File: config.mk
export PLATFORM = ihp-sg13g2
export DESIGN_NAME = lfsr_seq_ctrl_flat
export DESIGN_NICKNAME = d
export VERILOG_FILES = /design/src/rtl/lfsr_seq_ctrl_if.sv /design/src/rtl/lfsr_seq_ctrl.sv /design/src/flat_wrapper.sv
export SDC_FILE = /design/constraint.sdc
export NUM_CORES = 1
export LEC_CHECK = 0
export BUFFER_PORTS_ARGS = -buffer_cell sg13g2_buf_1
export CORE_MARGIN = 25
export CORE_UTILIZATION = 44
export CTS_BUF_LIST = sg13g2_buf_8
export CTS_CLUSTER_DIAMETER = 60
export DETAILED_ROUTE_END_ITERATION = 8
export MAX_ROUTING_LAYER = Metal4
export PLACE_DENSITY_LB_ADDON = 0.3
export SYNTH_ARGS = -nofsm -noshare
export SYNTH_HDL_FRONTEND = slang
export SYNTH_SLANG_ARGS = --single-unit
File: constraint.sdc
create_clock -name clk -period 1.2 [get_ports clk]
set_clock_uncertainty 0.2 [all_clocks]
set_input_delay 0.06 -clock clk [delete_from_list [all_inputs] [get_ports clk]]
set_output_delay 0.06 -clock clk [all_outputs]
set_load 0.03 [all_outputs]
File: src/rtl/lfsr_seq_ctrl_if.sv
// Bundle between the LFSR sequencer, its two requesters, the shared LFSR and the
// consumer stream. slave = the sequencer, master = everything around it.
interface lfsr_seq_ctrl_if #(
  parameter int WIDTH = 26,
  parameter int LEN_W = 8
);
  logic [1:0]       req;
  logic [1:WIDTH]   seed0, seed1;
  logic [LEN_W-1:0] len0, len1;
  logic [1:0]       ack;
  logic             lfsr_load;
  logic [1:WIDTH]   lfsr_din;
  logic [1:WIDTH]   lfsr_q;
  logic             out_valid;
  logic [1:WIDTH]   out_data;
  logic             out_id;
  logic             out_last;
  logic             busy;

  modport slave (
    input  req, seed0, seed1, len0, len1, lfsr_q,
    output ack, lfsr_load, lfsr_din, out_valid, out_data, out_id, out_last, busy
  );

  modport master (
    output req, seed0, seed1, len0, len1, lfsr_q,
    input  ack, lfsr_load, lfsr_din, out_valid, out_data, out_id, out_last, busy
  );
endinterface

File: src/rtl/lfsr_seq_ctrl.sv
// Round-robin owner of a shared LFSR: loads the winner's seed, then streams N
// consecutive LFSR states tagged with the owner id.
module lfsr_seq_ctrl #(
  parameter int WIDTH = 26,
  parameter int LEN_W = 8
) (
  input  logic            clk,
  input  logic            rst,
  lfsr_seq_ctrl_if.slave  bus
);
  typedef enum logic [1:0] {IDLE, LOAD, RUN} state_e;

  // An all-zero seed would lock the LFSR; bit WIDTH is the rightmost bit.
  localparam logic [1:WIDTH] SEED_ONE = {{(WIDTH-1){1'b0}}, 1'b1};

  state_e           state_q, state_d;
  logic             rr_q, rr_d;
  logic             id_q, id_d;
  logic [LEN_W-1:0] cnt_q, cnt_d;
  logic [1:WIDTH]   seed_q, seed_d;
  logic [1:0]       ack_q, ack_d;

  logic             sel;
  logic [1:WIDTH]   sel_seed;
  logic [LEN_W-1:0] sel_len;

  assign sel      = (bus.req == 2'b11) ? rr_q : bus.req[1];
  assign sel_seed = sel ? bus.seed1 : bus.seed0;
  assign sel_len  = sel ? bus.len1  : bus.len0;

  always_comb begin
    state_d = state_q;
    rr_d    = rr_q;
    id_d    = id_q;
    cnt_d   = cnt_q;
    seed_d  = seed_q;
    ack_d   = 2'b00;
    case (state_q)
      IDLE: begin
        // The ack cycle is skipped so a still-high req is not captured twice.
        if (bus.req != 2'b00 && ack_q == 2'b00) begin
          seed_d = (sel_seed == '0) ? SEED_ONE : sel_seed;
          cnt_d  = sel_len;
          id_d   = sel;
          ack_d  = sel ? 2'b10 : 2'b01;
          rr_d   = ~sel;
          if (sel_len != '0) state_d = LOAD;
        end
      end
      LOAD: state_d = RUN;
      RUN: begin
        cnt_d = cnt_q - LEN_W'(1);
        if (cnt_q == LEN_W'(1)) state_d = IDLE;
      end
      default: state_d = IDLE;
    endcase
  end

  always_ff @(posedge clk) begin
    if (rst) begin
      state_q <= IDLE;
      rr_q    <= 1'b0;
      id_q    <= 1'b0;
      cnt_q   <= '0;
      seed_q  <= '0;
      ack_q   <= 2'b00;
    end else begin
      state_q <= state_d;
      rr_q    <= rr_d;
      id_q    <= id_d;
      cnt_q   <= cnt_d;
      seed_q  <= seed_d;
      ack_q   <= ack_d;
    end
  end

  logic in_load, in_run;
  assign in_load = (state_q == LOAD);
  assign in_run  = (state_q == RUN);

  assign bus.ack       = ack_q;
  assign bus.lfsr_load = in_load;
  assign bus.lfsr_din  = in_load ? seed_q : '0;
  assign bus.out_valid = in_run;
  assign bus.out_data  = in_run ? bus.lfsr_q : '0;
  assign bus.out_id    = in_run & id_q;
  assign bus.out_last  = in_run && (cnt_q == LEN_W'(1));
  assign bus.busy      = (state_q != IDLE);
endmodule

File: src/flat_wrapper.sv
// flat-port wrapper written by rule: the top's interface ports become plain ports
module lfsr_seq_ctrl_flat 
#(
  parameter int WIDTH = 26,
  parameter int LEN_W = 8
)
  (clk, rst, bus_req, bus_seed0, bus_seed1, bus_len0, bus_len1, bus_lfsr_q, bus_ack, bus_lfsr_load, bus_lfsr_din, bus_out_valid, bus_out_data, bus_out_id, bus_out_last, bus_busy);
  lfsr_seq_ctrl_if #(.WIDTH(WIDTH), .LEN_W(LEN_W)) bus_i ();
  input  logic clk;
  input  logic rst;
  input wire logic [$bits(bus_i.req)-1:0] bus_req;
  input wire logic [$bits(bus_i.seed0)-1:0] bus_seed0;
  input wire logic [$bits(bus_i.seed1)-1:0] bus_seed1;
  input wire logic [$bits(bus_i.len0)-1:0] bus_len0;
  input wire logic [$bits(bus_i.len1)-1:0] bus_len1;
  input wire logic [$bits(bus_i.lfsr_q)-1:0] bus_lfsr_q;
  output wire logic [$bits(bus_i.ack)-1:0] bus_ack;
  output wire logic [$bits(bus_i.lfsr_load)-1:0] bus_lfsr_load;
  output wire logic [$bits(bus_i.lfsr_din)-1:0] bus_lfsr_din;
  output wire logic [$bits(bus_i.out_valid)-1:0] bus_out_valid;
  output wire logic [$bits(bus_i.out_data)-1:0] bus_out_data;
  output wire logic [$bits(bus_i.out_id)-1:0] bus_out_id;
  output wire logic [$bits(bus_i.out_last)-1:0] bus_out_last;
  output wire logic [$bits(bus_i.busy)-1:0] bus_busy;
  assign bus_i.req = bus_req;
  assign bus_i.seed0 = bus_seed0;
  assign bus_i.seed1 = bus_seed1;
  assign bus_i.len0 = bus_len0;
  assign bus_i.len1 = bus_len1;
  assign bus_i.lfsr_q = bus_lfsr_q;
  assign bus_ack = bus_i.ack;
  assign bus_lfsr_load = bus_i.lfsr_load;
  assign bus_lfsr_din = bus_i.lfsr_din;
  assign bus_out_valid = bus_i.out_valid;
  assign bus_out_data = bus_i.out_data;
  assign bus_out_id = bus_i.out_id;
  assign bus_out_last = bus_i.out_last;
  assign bus_busy = bus_i.busy;
  lfsr_seq_ctrl #(.WIDTH(WIDTH), .LEN_W(LEN_W)) u_core (.clk(clk), .rst(rst), .bus(bus_i));
endmodule
=== Yosys cells after proc, flatten, opt, wreduce, memory -nomap -nowiden ===
Cells that the tools add are included.

* Reductions and logical operators: 13
* Add/sub/neg operators: 1
* Muxes and demuxes: 13
* Eq/ne operators: 7
* Bitwise logic cells: 4

{| class="wikitable"
|+ Operators with widths
! operator !! count
|-
| two-way mux 26 bit || 4
|-
| logical NOT 26 bit || 1
|-
| two-way mux 8 bit || 2
|-
| case mux 8 bit (2 select lines) || 1
|-
| == test 8 x 1 -> 1 bit, second input constant || 1
|-
| two-way mux 2 bit || 4
|-
| nonzero test 8 bit || 1
|-
| subtractor 8 x 1 -> 8 bit, second input constant || 1
|-
| case mux 2 bit (3 select lines) || 1
|-
| nonzero test 2 bit || 3
|-
| == test 2 bit, second input constant || 2
|-
| logical NOT 2 bit || 2
|-
| inequality test 2 x 1 -> 1 bit, second input constant || 2
|-
| AND reduction 2 bit || 2
|-
| NOT 1 bit || 3
|-
| AND reduction 3 bit || 1
|-
| OR reduction 3 bit || 1
|-
| == test 2 x 1 -> 1 bit, second input constant || 1
|-
| logical AND 1 bit || 2
|-
| inequality test 2 bit, second input constant || 1
|-
| AND 1 bit || 1
|-
| two-way mux 1 bit || 1
|}

* Word-level logic and storage cells: 44
* Output and inout port bits: 59
* Bits of input ports: 98
* Register bits: 40

=== Logic depth before layout (Yosys ltp) ===
Gate-level depths: netlist of the first run.

* Word-level depth: 7
* Depth in mapped cells: 7
* Depth with buffers taken out: 6

=== Least setup slack after synthesis of the first run ===
No wires, ideal clock.

* Path type: flip-flop to flip-flop
* Start: reg u_core.state_q[1]
* End: reg u_core.state_q[0]
* Arrival time: 1.006 ns
* Slack: -0.126 ns
* Required time: 0.880 ns
* Stages on the path, launching flop included: 7
* Path through: dfrbpq_1 > buf_4 > or2_1 > nor4_2 > buf_4 > buf_8 > and4_1

* Word-level cells in the longest chain between the ends: 3
* Elaborated cells between the ends (all ways): 8
* Classes of those cells: eq/ne (5); mux (1); reduce/logical (2)

{| class="wikitable"
|+ RTL lines
! item !! RTL line !! RTL
|-
| from (decl) || lfsr_seq_ctrl.sv:16 || <nowiki>state_e state_q, state_d;</nowiki>
|-
| from (signal assigned) || lfsr_seq_ctrl.sv:68 || <nowiki>state_q <= state_d;</nowiki>
|-
| == test 2 bit / logical NOT 2 bit (equally long branches) || lfsr_seq_ctrl.sv:38 || <nowiki>case (state_q)</nowiki>
|-
| inequality test 2 bit (no line) / inequality test 2 x 1 -> 1 bit (equally long branches) || n/a ||
|-
| AND reduction 3 bit (no line) || n/a ||
|}

Several ways; a longest one is shown, not always the timed one.
A chain may end at the register's enable or synchronous reset.

=== Worst setup path in the final report of the first run ===
* Start: reg u_core.state_q[0]
* End: reg u_core.seed_q[17] (netlist name)

* Word-level cells in the longest chain between the ends: 2

{| class="wikitable"
|+ RTL lines
! item !! RTL line !! RTL
|-
| logical NOT 2 bit || lfsr_seq_ctrl.sv:38 ||
|-
| AND reduction 2 bit (no line) || n/a ||
|-
| to (signal assigned) || lfsr_seq_ctrl.sv:65 || <nowiki>seed_q <= '0;</nowiki>
|-
| to (signal assigned) || lfsr_seq_ctrl.sv:72 || <nowiki>seed_q <= seed_d;</nowiki>
|-
| to (decl) || lfsr_seq_ctrl.sv:20 || <nowiki>logic [1:WIDTH] seed_q, seed_d;</nowiki>
|}

Every way passes these cells.

==> results of run 1 <==
==> cell usage after synthesis <==
master    instances  share of area (%)
or3_1             1               0.26
a21o_1            3               0.79
a221oi_1          4                1.2
nor3_2            1               0.34
or2_1             1               0.19
nand2_1          12                1.8
tiehi             1               0.15
buf_4             2               0.60
dfrbpq_1         40                 40
nor3_1           31                5.8
buf_8             1               0.49
nand3_1           6                1.1
nand2b_1          4               0.75
o21ai_1          16                3.0
nand4_1           3               0.67
and4_1            3               0.90
buf_2             6                1.1
nor4_2            1               0.45
mux2_1           34                 13
nor2_1           65                9.7
inv_1             6               0.67
nor2b_1           3               0.56
and2_1           54                 10
a21oi_1           5               0.94
buf_1            12                1.8
nor4_1           15                3.4
==> per-stage QoR <==
step	worst slack (ns)	util [%]	power [W]
6_report	-0.116	86.9	0.00542
5_1_grt	-0.194	86.9	0.00561
4_1_cts	-0.0129	75.6	0.00470
3_5_place_dp	-0.220	62.5	0.00354
3_3_place_gp	0.0252	62.4	0.00351
2_1_floorplan	-0.0781	-	0.00303
==> worst max path at each step <==
stage / startpoint / to / cells after the start
after floorplan: u_core.state_q[1] / u_core.state_q[0] / 6
after global placement: u_core.state_q[0] / u_core.seed_q[12] / 6
after detailed placement: u_core.rr_q / u_core.seed_q[6] / 8
after CTS: u_core.rr_q / u_core.seed_q[13] / 8
after global routing: u_core.rr_q / u_core.seed_q[6] / 8
final: u_core.state_q[0] / u_core.seed_q[17] / 7
==> critical path: cells and delay by family (launching register included) <==
kind | cells | cell delay (ns)
and+or+nand+nor | 4 | 0.46
DFF | 1 | 0.20
buffers and inverters | 3 | 0.30
==> placed cells by master (no fill, tap or decap), types with 6 or more instances in the layout <==
cell,instances
nor2_1,35
and2_1,47
buf_4,7
buf_16,11
nor2_2,30
nand2_1,8
dlygate4sd3_1,41
nor3_1,15
nor3_2,17
buf_2,21
nor4_1,13
mux2_1,34
nand3_1,6
buf_1,134
and2_2,7
tiehi,40
buf_8,66
dfrbpq_1,36
o21ai_1,16
==> repair_timing <==
action                                  in CTS  in global routing
setup buffers                               17                  8
pin swaps                                    5                 37
endpoints found under the setup margin      76                 93
endpoints found under the hold margin       20                  0
resized for setup                           89                174
hold buffers                                41                  0
==> flip-flops by register name, summed over array words and instances, names as in the netlist <==
register and flops:
u_core.state_q 2, u_core.seed_q 26, u_core.rr_q 1, u_core.id_q 1, u_core.cnt_q 8, u_core.bus.ack 2
==> metal layers <==
| metal | track usage [%] | vias to the layer above | share of wire (%) |
|---|---|---|---|
| Metal1 | - | 1722 | - |
| Metal5 | - | - | 0 |
| Metal4 | 0.496 | 0 | 11 |
| Metal2 | 28.0 | 1900 | 52 |
| Metal3 | 13.5 | 327 | 37 |
==> kinds of logic (layout without fill, tap and decap cells) <==
logic type,after synthesis,in the layout,synth area share (%)
buffers and inverters,27,286,4.68
AO/OA/AOI/OAI,28,28,5.92
multiplexers,34,34,12.7
AND/OR/NAND/NOR,200,200,36.1
flip-flops,40,40,40.4
other,1,40,0.150
==> report_power, final <==
part           switching, W  internal [W]
sequential         0.000122       0.00214
clock              0.000383      0.000551
combinational       0.00105       0.00118
==> final cells by class <==
type	count	area share (%)
clock buffers	9	2.30
inverters	6	0.452
multi-input cells	262	31.9
flip-flops and latches	40	21.3
tie cells	40	3.14
repair buffers	271	40.9
==> reports/metrics.cfg, run 1 <==
[place]
dpl-instance-area_mm2=0.00664
place_congestion=0.768
placed_cells=556
io_buffer_count=156
dpl.hpwl_um=12900

[timing]
timing_worst_slew_pin_value_ns=0.266
fmaxAchievable_ghz=0.760
setup_viol=32
crit_path_time_final_ns=1.32
setup_ws_ns=-0.116
fanout_violations=0
slew_violations=0
fin_hold_ws_ns=0.0122
timing.max_slew.rel_slack_pct=89.4
final.setup.tns_ns=-1.55
rsz0062_at_grt=true
timing.final.crit_share_pct=110
finalHoldViolCount=0

[hold_path]
timing.hold.worst_path_depth=4
hold_path_startpoint=bus_seed1[17]
hold_path.class=primary input to flop
worstHoldEndpoint=u_core.seed_q[9]

[synth]
ys.warnings.count=1
seq_area_frac_synth_pct=40.4
mean_instance_size_in_the_synthesized_netlist_um2=14.7
post_synthesis_instance_area_mm2=0.00484
syn-instance-count=330
synth-seq-cells=40
netlist-cell-type-count=26

[power_and_ir_drop]
leakage_nw=212
vdd_drop_max_v=0.00738
power_per_cell_area_mw_per_mm2=587

[cts]
clockRootBuffer=buf_8
tritoncts=built
ctsHtreeMaxLevel=3
worst_skew_pair.late_latency_ns=0.17
tritoncts_buffer_count=9
number_of_buffers_on_the_longest_clock_path=2
clkTransAtPathRegs_ns=0.03
cts_num_sinks=40

[finish]
share_of_final_layout_standard_cells_stronger_than_drive_strength_1_pct=28.3
stdcell_area_mm2=0.00924
multiInputGateArea_mm2=0.00295
n_fill_cell=313
synthToLayoutAreaGrowth_pct=90.6
finalNonFillerCells=628
antenna_cells=0
sequential_cell_area_mm2=0.00197
final_nets=728

[drt]
routed_wl_um=21900
drc=0
via_per_inst=6.29
post_drt_wl_per_cell_um=34.8
wire_length_on_metal4_um=2430
route.metal3.wl_um=7990
detailed_route_via_count=3949
drt_iter0_drc=468
drtPass1Iterations=5
postRouteAntennaNets=0
drt-metal2-wl_um=11400

[global_routing]
grt_max_degree=9
grt.total_usage_pct=13.9
wire_length_of_the_first_global_routing_pass_um=26400
grt_pass1_vias=3493
antenna_found_initial=0
leftover_overflow_at_the_end_of_global_routing=0

[run_status]
run_status=complete, but fails checks
failed_checks=negative setup slack

[worst_setup_path]
critical_path.reg2reg.startpoint=u_core.state_q[0]
slowest_stage=dfrbpq_2
worstSetupPathType=flop to flop
crit_path_max_incr_delay_ns=0.20
timing.rr.end=u_core.seed_q[17]
critical_path_arrival_ns=1.14
ff2ff_path_depth=7
crit_path_start_kind=flop
cp.required_ns=1.03
worst-r2r-setup-slack_ns=-0.12
worst-path-max-fanout=8
crit_path_cell_trace=or2_2 -> nor4_2 -> buf_2 -> buf_8 -> buf_16 -> nor2_1 -> nor3_1
cp-end-kind=flop

[job]
cap_viol_max_count=0

[floorplan]
placementRows=27
core_mm2=0.0106
tapcell.inserted=0
die_height_um=155
ios=157
die_x_um=155
start_util_pct=45.6
die_area_mm2=0.0240

No activity file was read; power rests on OpenSTA's default activity.
==> inputs of run 2 (changes only) <==
Settings changed: ABC_AREA set to 1, SETUP_SLACK_MARGIN set to 0.1.
==> reports/metrics.cfg, run 2 <==
[finish]
number_of_flip_flops_in_the_largest_register=26  ; unchanged
layout.cells.most_common_list=buf_1 (173), buf_8 (82), o21ai_1 (47)  ; was buf_1 (134), buf_8 (66), and2_1 (47)
final_nets=824  ; was 728
multiInputGateArea_mm2=0.00296  ; was 0.00295 mm2
final_common_cell=buf_1  ; unchanged
regMostFlops=u_core.seed_q  ; unchanged
reg_top3=u_core.seed_q: 26 flops, u_core.cnt_q: 8 flops  ; unchanged
sequential_cell_area_mm2=0.00197  ; about the same
share_of_final_layout_standard_cells_stronger_than_drive_strength_1_pct=35.9  ; was 28.3%
finalNonFillerCells=729  ; was 628
synthToLayoutAreaGrowth_pct=98.2  ; was 90.6%
antenna_cells=0  ; unchanged
n_fill_cell=215  ; was 313

[floorplan]
tapcell.inserted=0  ; unchanged
die_x_um=157  ; was 155 um
core_mm2=0.0108  ; was 0.0106 mm2
ios=157  ; unchanged
start_util_pct=46.3  ; was 45.6%
placementRows=27  ; unchanged
die_area_mm2=0.0245  ; was 0.0240 mm2
die_height_um=157  ; was 155 um

[synth]
syn-instance-count=402  ; was 330
synth_top_area_share_pct=39.3  ; was 40.4%
seq_area_frac_synth_pct=39.3  ; was 40.4%
synth-seq-cells=40  ; unchanged
ys_dominant_reg_cell=dfrbpq_1  ; unchanged
synth_commonest_cells=nand2_1 (66), o21ai_1 (47), nor2_1 (44)  ; was nor2_1 (65), and2_1 (54), dfrbpq_1 (40)
largest_cells_by_area_after_synthesis=dfrbpq_1 (39%), nand2_1 (9.6%), o21ai_1 (8.5%)  ; was dfrbpq_1 (40%), mux2_1 (13%), and2_1 (10%)
post_synthesis_instance_area_mm2=0.00499  ; was 0.00484 mm2
post-synth-top-count-cell=nand2_1  ; was nor2_1
yosysTopAreaCell=dfrbpq_1  ; unchanged
ys.warnings.count=1  ; unchanged
mean_instance_size_in_the_synthesized_netlist_um2=12.4  ; was 14.7 um2
netlist-cell-type-count=25  ; was 26

[worst_setup_path]
most_repeated_library_cell_on_the_critical_path=buf_1
path_delay_family=buffers and inverters  ; was simple AND/OR/NAND/NOR gates
cp.required_ns=1.05  ; was 1.03 ns
cp-end-kind=flop  ; unchanged
crit_buf_inv=6  ; was 3
worst-path-max-fanout=8  ; unchanged
crit_path_cell_trace=inv_2 -> nand2_2 -> nand2_2 -> buf_2 -> buf_8 -> buf_1 -> nand2b_1 -> o21ai_1 -> buf_1 -> buf_1 -> o21ai_1 -> nand2_1 -> a21oi_1  ; was or2_2 -> nor4_2 -> buf_2 -> buf_8 -> buf_16 -> nor2_1 -> nor3_1
crit_path_start_kind=flop  ; unchanged
crit_path_max_incr_delay_ns=0.19  ; was 0.20 ns
slowest_stage=dfrbpq_2  ; unchanged
critical_path_arrival_ns=1.48  ; was 1.14 ns
worstSetupPathType=flop to flop  ; unchanged

[timing]
crit_path_time_final_ns=1.63  ; was 1.32 ns
timing_worst_slew_pin_value_ns=0.234  ; was 0.266 ns
final.setup.tns_ns=-8.19  ; was -1.55 ns
finalHoldViolCount=0  ; unchanged
timing.final.crit_share_pct=136  ; was 110%
fanout_violations=0  ; unchanged
timing.max_slew.rel_slack_pct=90.7  ; was 89.4%
setup_ws_ns=-0.430  ; was -0.116 ns
setup_viol=81  ; was 32
rsz0062_at_grt=true  ; unchanged
slew_violations=0  ; unchanged
fmaxAchievable_ghz=0.613  ; was 0.760 GHz

[drt]
postRouteAntennaNets=0  ; unchanged
detailed_route_via_count=4557  ; was 3949
drt_iter0_drc=715  ; was 468
routed_wl_um=26100  ; was 21900 um
drc=0  ; unchanged
drtPass1Iterations=5  ; unchanged
post_drt_wl_per_cell_um=35.8  ; was 34.8 um
via_per_inst=6.25  ; was 6.29

[cts]
number_of_buffers_on_the_longest_clock_path=2  ; unchanged
clockRootBuffer=buf_8  ; unchanged
tritoncts_buffer_count=9  ; unchanged
clkTransAtPathRegs_ns=0.04  ; was 0.03 ns
worst_skew_pair.late_latency_ns=0.18  ; was 0.17 ns
ctsHtreeMaxLevel=3  ; unchanged
tritoncts=built  ; unchanged
cts_num_sinks=40  ; unchanged

[power_and_ir_drop]
power.net_switching_w=0.00362  ; was 0.00155 W
leakage_nw=207  ; was 212 nW
p_int_w=0.00643  ; was 0.00387 W
combPwrFrac_pct=61.7  ; was 41.0%
sequentialPowerShare_pct=28.1  ; was 41.8%
power_per_cell_area_mw_per_mm2=1020  ; was 587 mW/mm2
vdd_drop_max_v=0.0142  ; was 0.00738 V
switching_share_pct=36.0  ; was 28.6%
pwr-share-clk_pct=10.2  ; was 17.2%

[global_routing]
leftover_overflow_at_the_end_of_global_routing=0  ; unchanged
antenna_found_initial=0  ; unchanged
grt_max_degree=9  ; unchanged
grt_pass1_vias=3811  ; was 3493
grt.total_usage_pct=14.8  ; was 13.9%
wire_length_of_the_first_global_routing_pass_um=28300  ; was 26400 um

[place]
io_buffer_count=156  ; unchanged
place_worst_setup_slack_ns=-0.185  ; was -0.220 ns
place_congestion=0.800  ; was 0.768
placed_cells=668  ; was 556
dpl.hpwl_um=13400  ; was 12900 um

[job]
cap_viol_max_count=0  ; unchanged

[run_status]
run_status=complete, but fails checks  ; unchanged
failed_checks=negative setup slack  ; unchanged

[hold_path]
hold_path.class=primary input to flop  ; unchanged

==> run 2: routing by layer <==
layer,vias to the layer above,share of wire (%),routed length (um),track usage [%]
Metal2,2083,46,12100,28.8
Metal3,549,38,9990,15.0
Metal5,-,0,0,-
Metal4,0,15,4000,0.622
Metal1,1925,-,-,-
==> run 2: cell type report <==
type / instances / area share (%)
Clock buffer: 9 / 2.15
Clock inverter: 5 / 0.275
Inverter: 42 / 2.64
Multi-Input combinational cell: 299 / 30.0
Sequential cell: 40 / 20.0
Tie cell: 40 / 2.93
Timing Repair Buffer: 294 / 42.1
==> run 2: power by group through the flow <==
stage | registers [W] | logic, W | clock network [W]
floorplan | 0.00273 | 0.00203 | 0
global placement | 0.00276 | 0.00310 | 0
detailed placement | 0.00277 | 0.00319 | 0
CTS | 0.00276 | 0.00470 | 0.000959
global route | 0.00286 | 0.00646 | 0.00107
finish | 0.00283 | 0.00620 | 0.00102
==> run 2: final timing paths <==
| kind | startpoint | to | slack [ns] | depth (start not counted) |
|---|---|---|---|---|
| max | u_core.rr_q | u_core.cnt_q[1] | -0.43 | 13 |
| min | bus_seed0[5] | u_core.seed_q[21] | 0.04 | 6 |
| max reg2reg | u_core.rr_q | u_core.cnt_q[1] | -0.43 | 13 |
| min reg2reg | u_core.seed_q[8] | u_core.seed_q[8] | 0.13 | 2 |
==> run 2: what timing repair did <==
| item | in CTS | in global routing |
|---|---|---|
| hold buffers | 2 | 0 |
| setup buffers | 31 | 14 |
| pin swaps | 40 | 26 |
| setup endpoints to repair | 93 | 96 |
| gates resized for setup | 216 | 105 |
| hold endpoints to repair | 8 | 0 |
==> run 2: worst min-delay path, stage by stage <==
cell and delay, ns:
buf_1 0.05, inv_1 0.03, nand2_1 0.06, nand2_2 0.04, buf_1 0.07, a21oi_1 0.06
==> run 2: cells by family (layout without fill, tap and decap cells) <==
kind of cell | Yosys count | count (layout) | share of synthesized area, %
other | 1 | 40 | 0.145
xor gates and xnor gates | 1 | 1 | 0.291
DFF | 40 | 40 | 39.3
buffers and inverters | 62 | 350 | 9.16
and+or+nand+nor | 208 | 208 | 34.4
AOI/OAI and AO/OA | 90 | 90 | 16.8
==> run 2: metrics by stage <==
step                      area, um2  hold slack (ns)  total power, W  utilization (%)
after CTS                      8950         -0.00679         0.00842             83.0
after global placement         7240           0.0915         0.00586             67.2
after detailed placement       7240           0.0936         0.00597             67.2
after floorplan                5500          -0.0813         0.00476                -
after global routing           9890           0.0455          0.0104             91.8
final                          9890           0.0375          0.0100             91.8
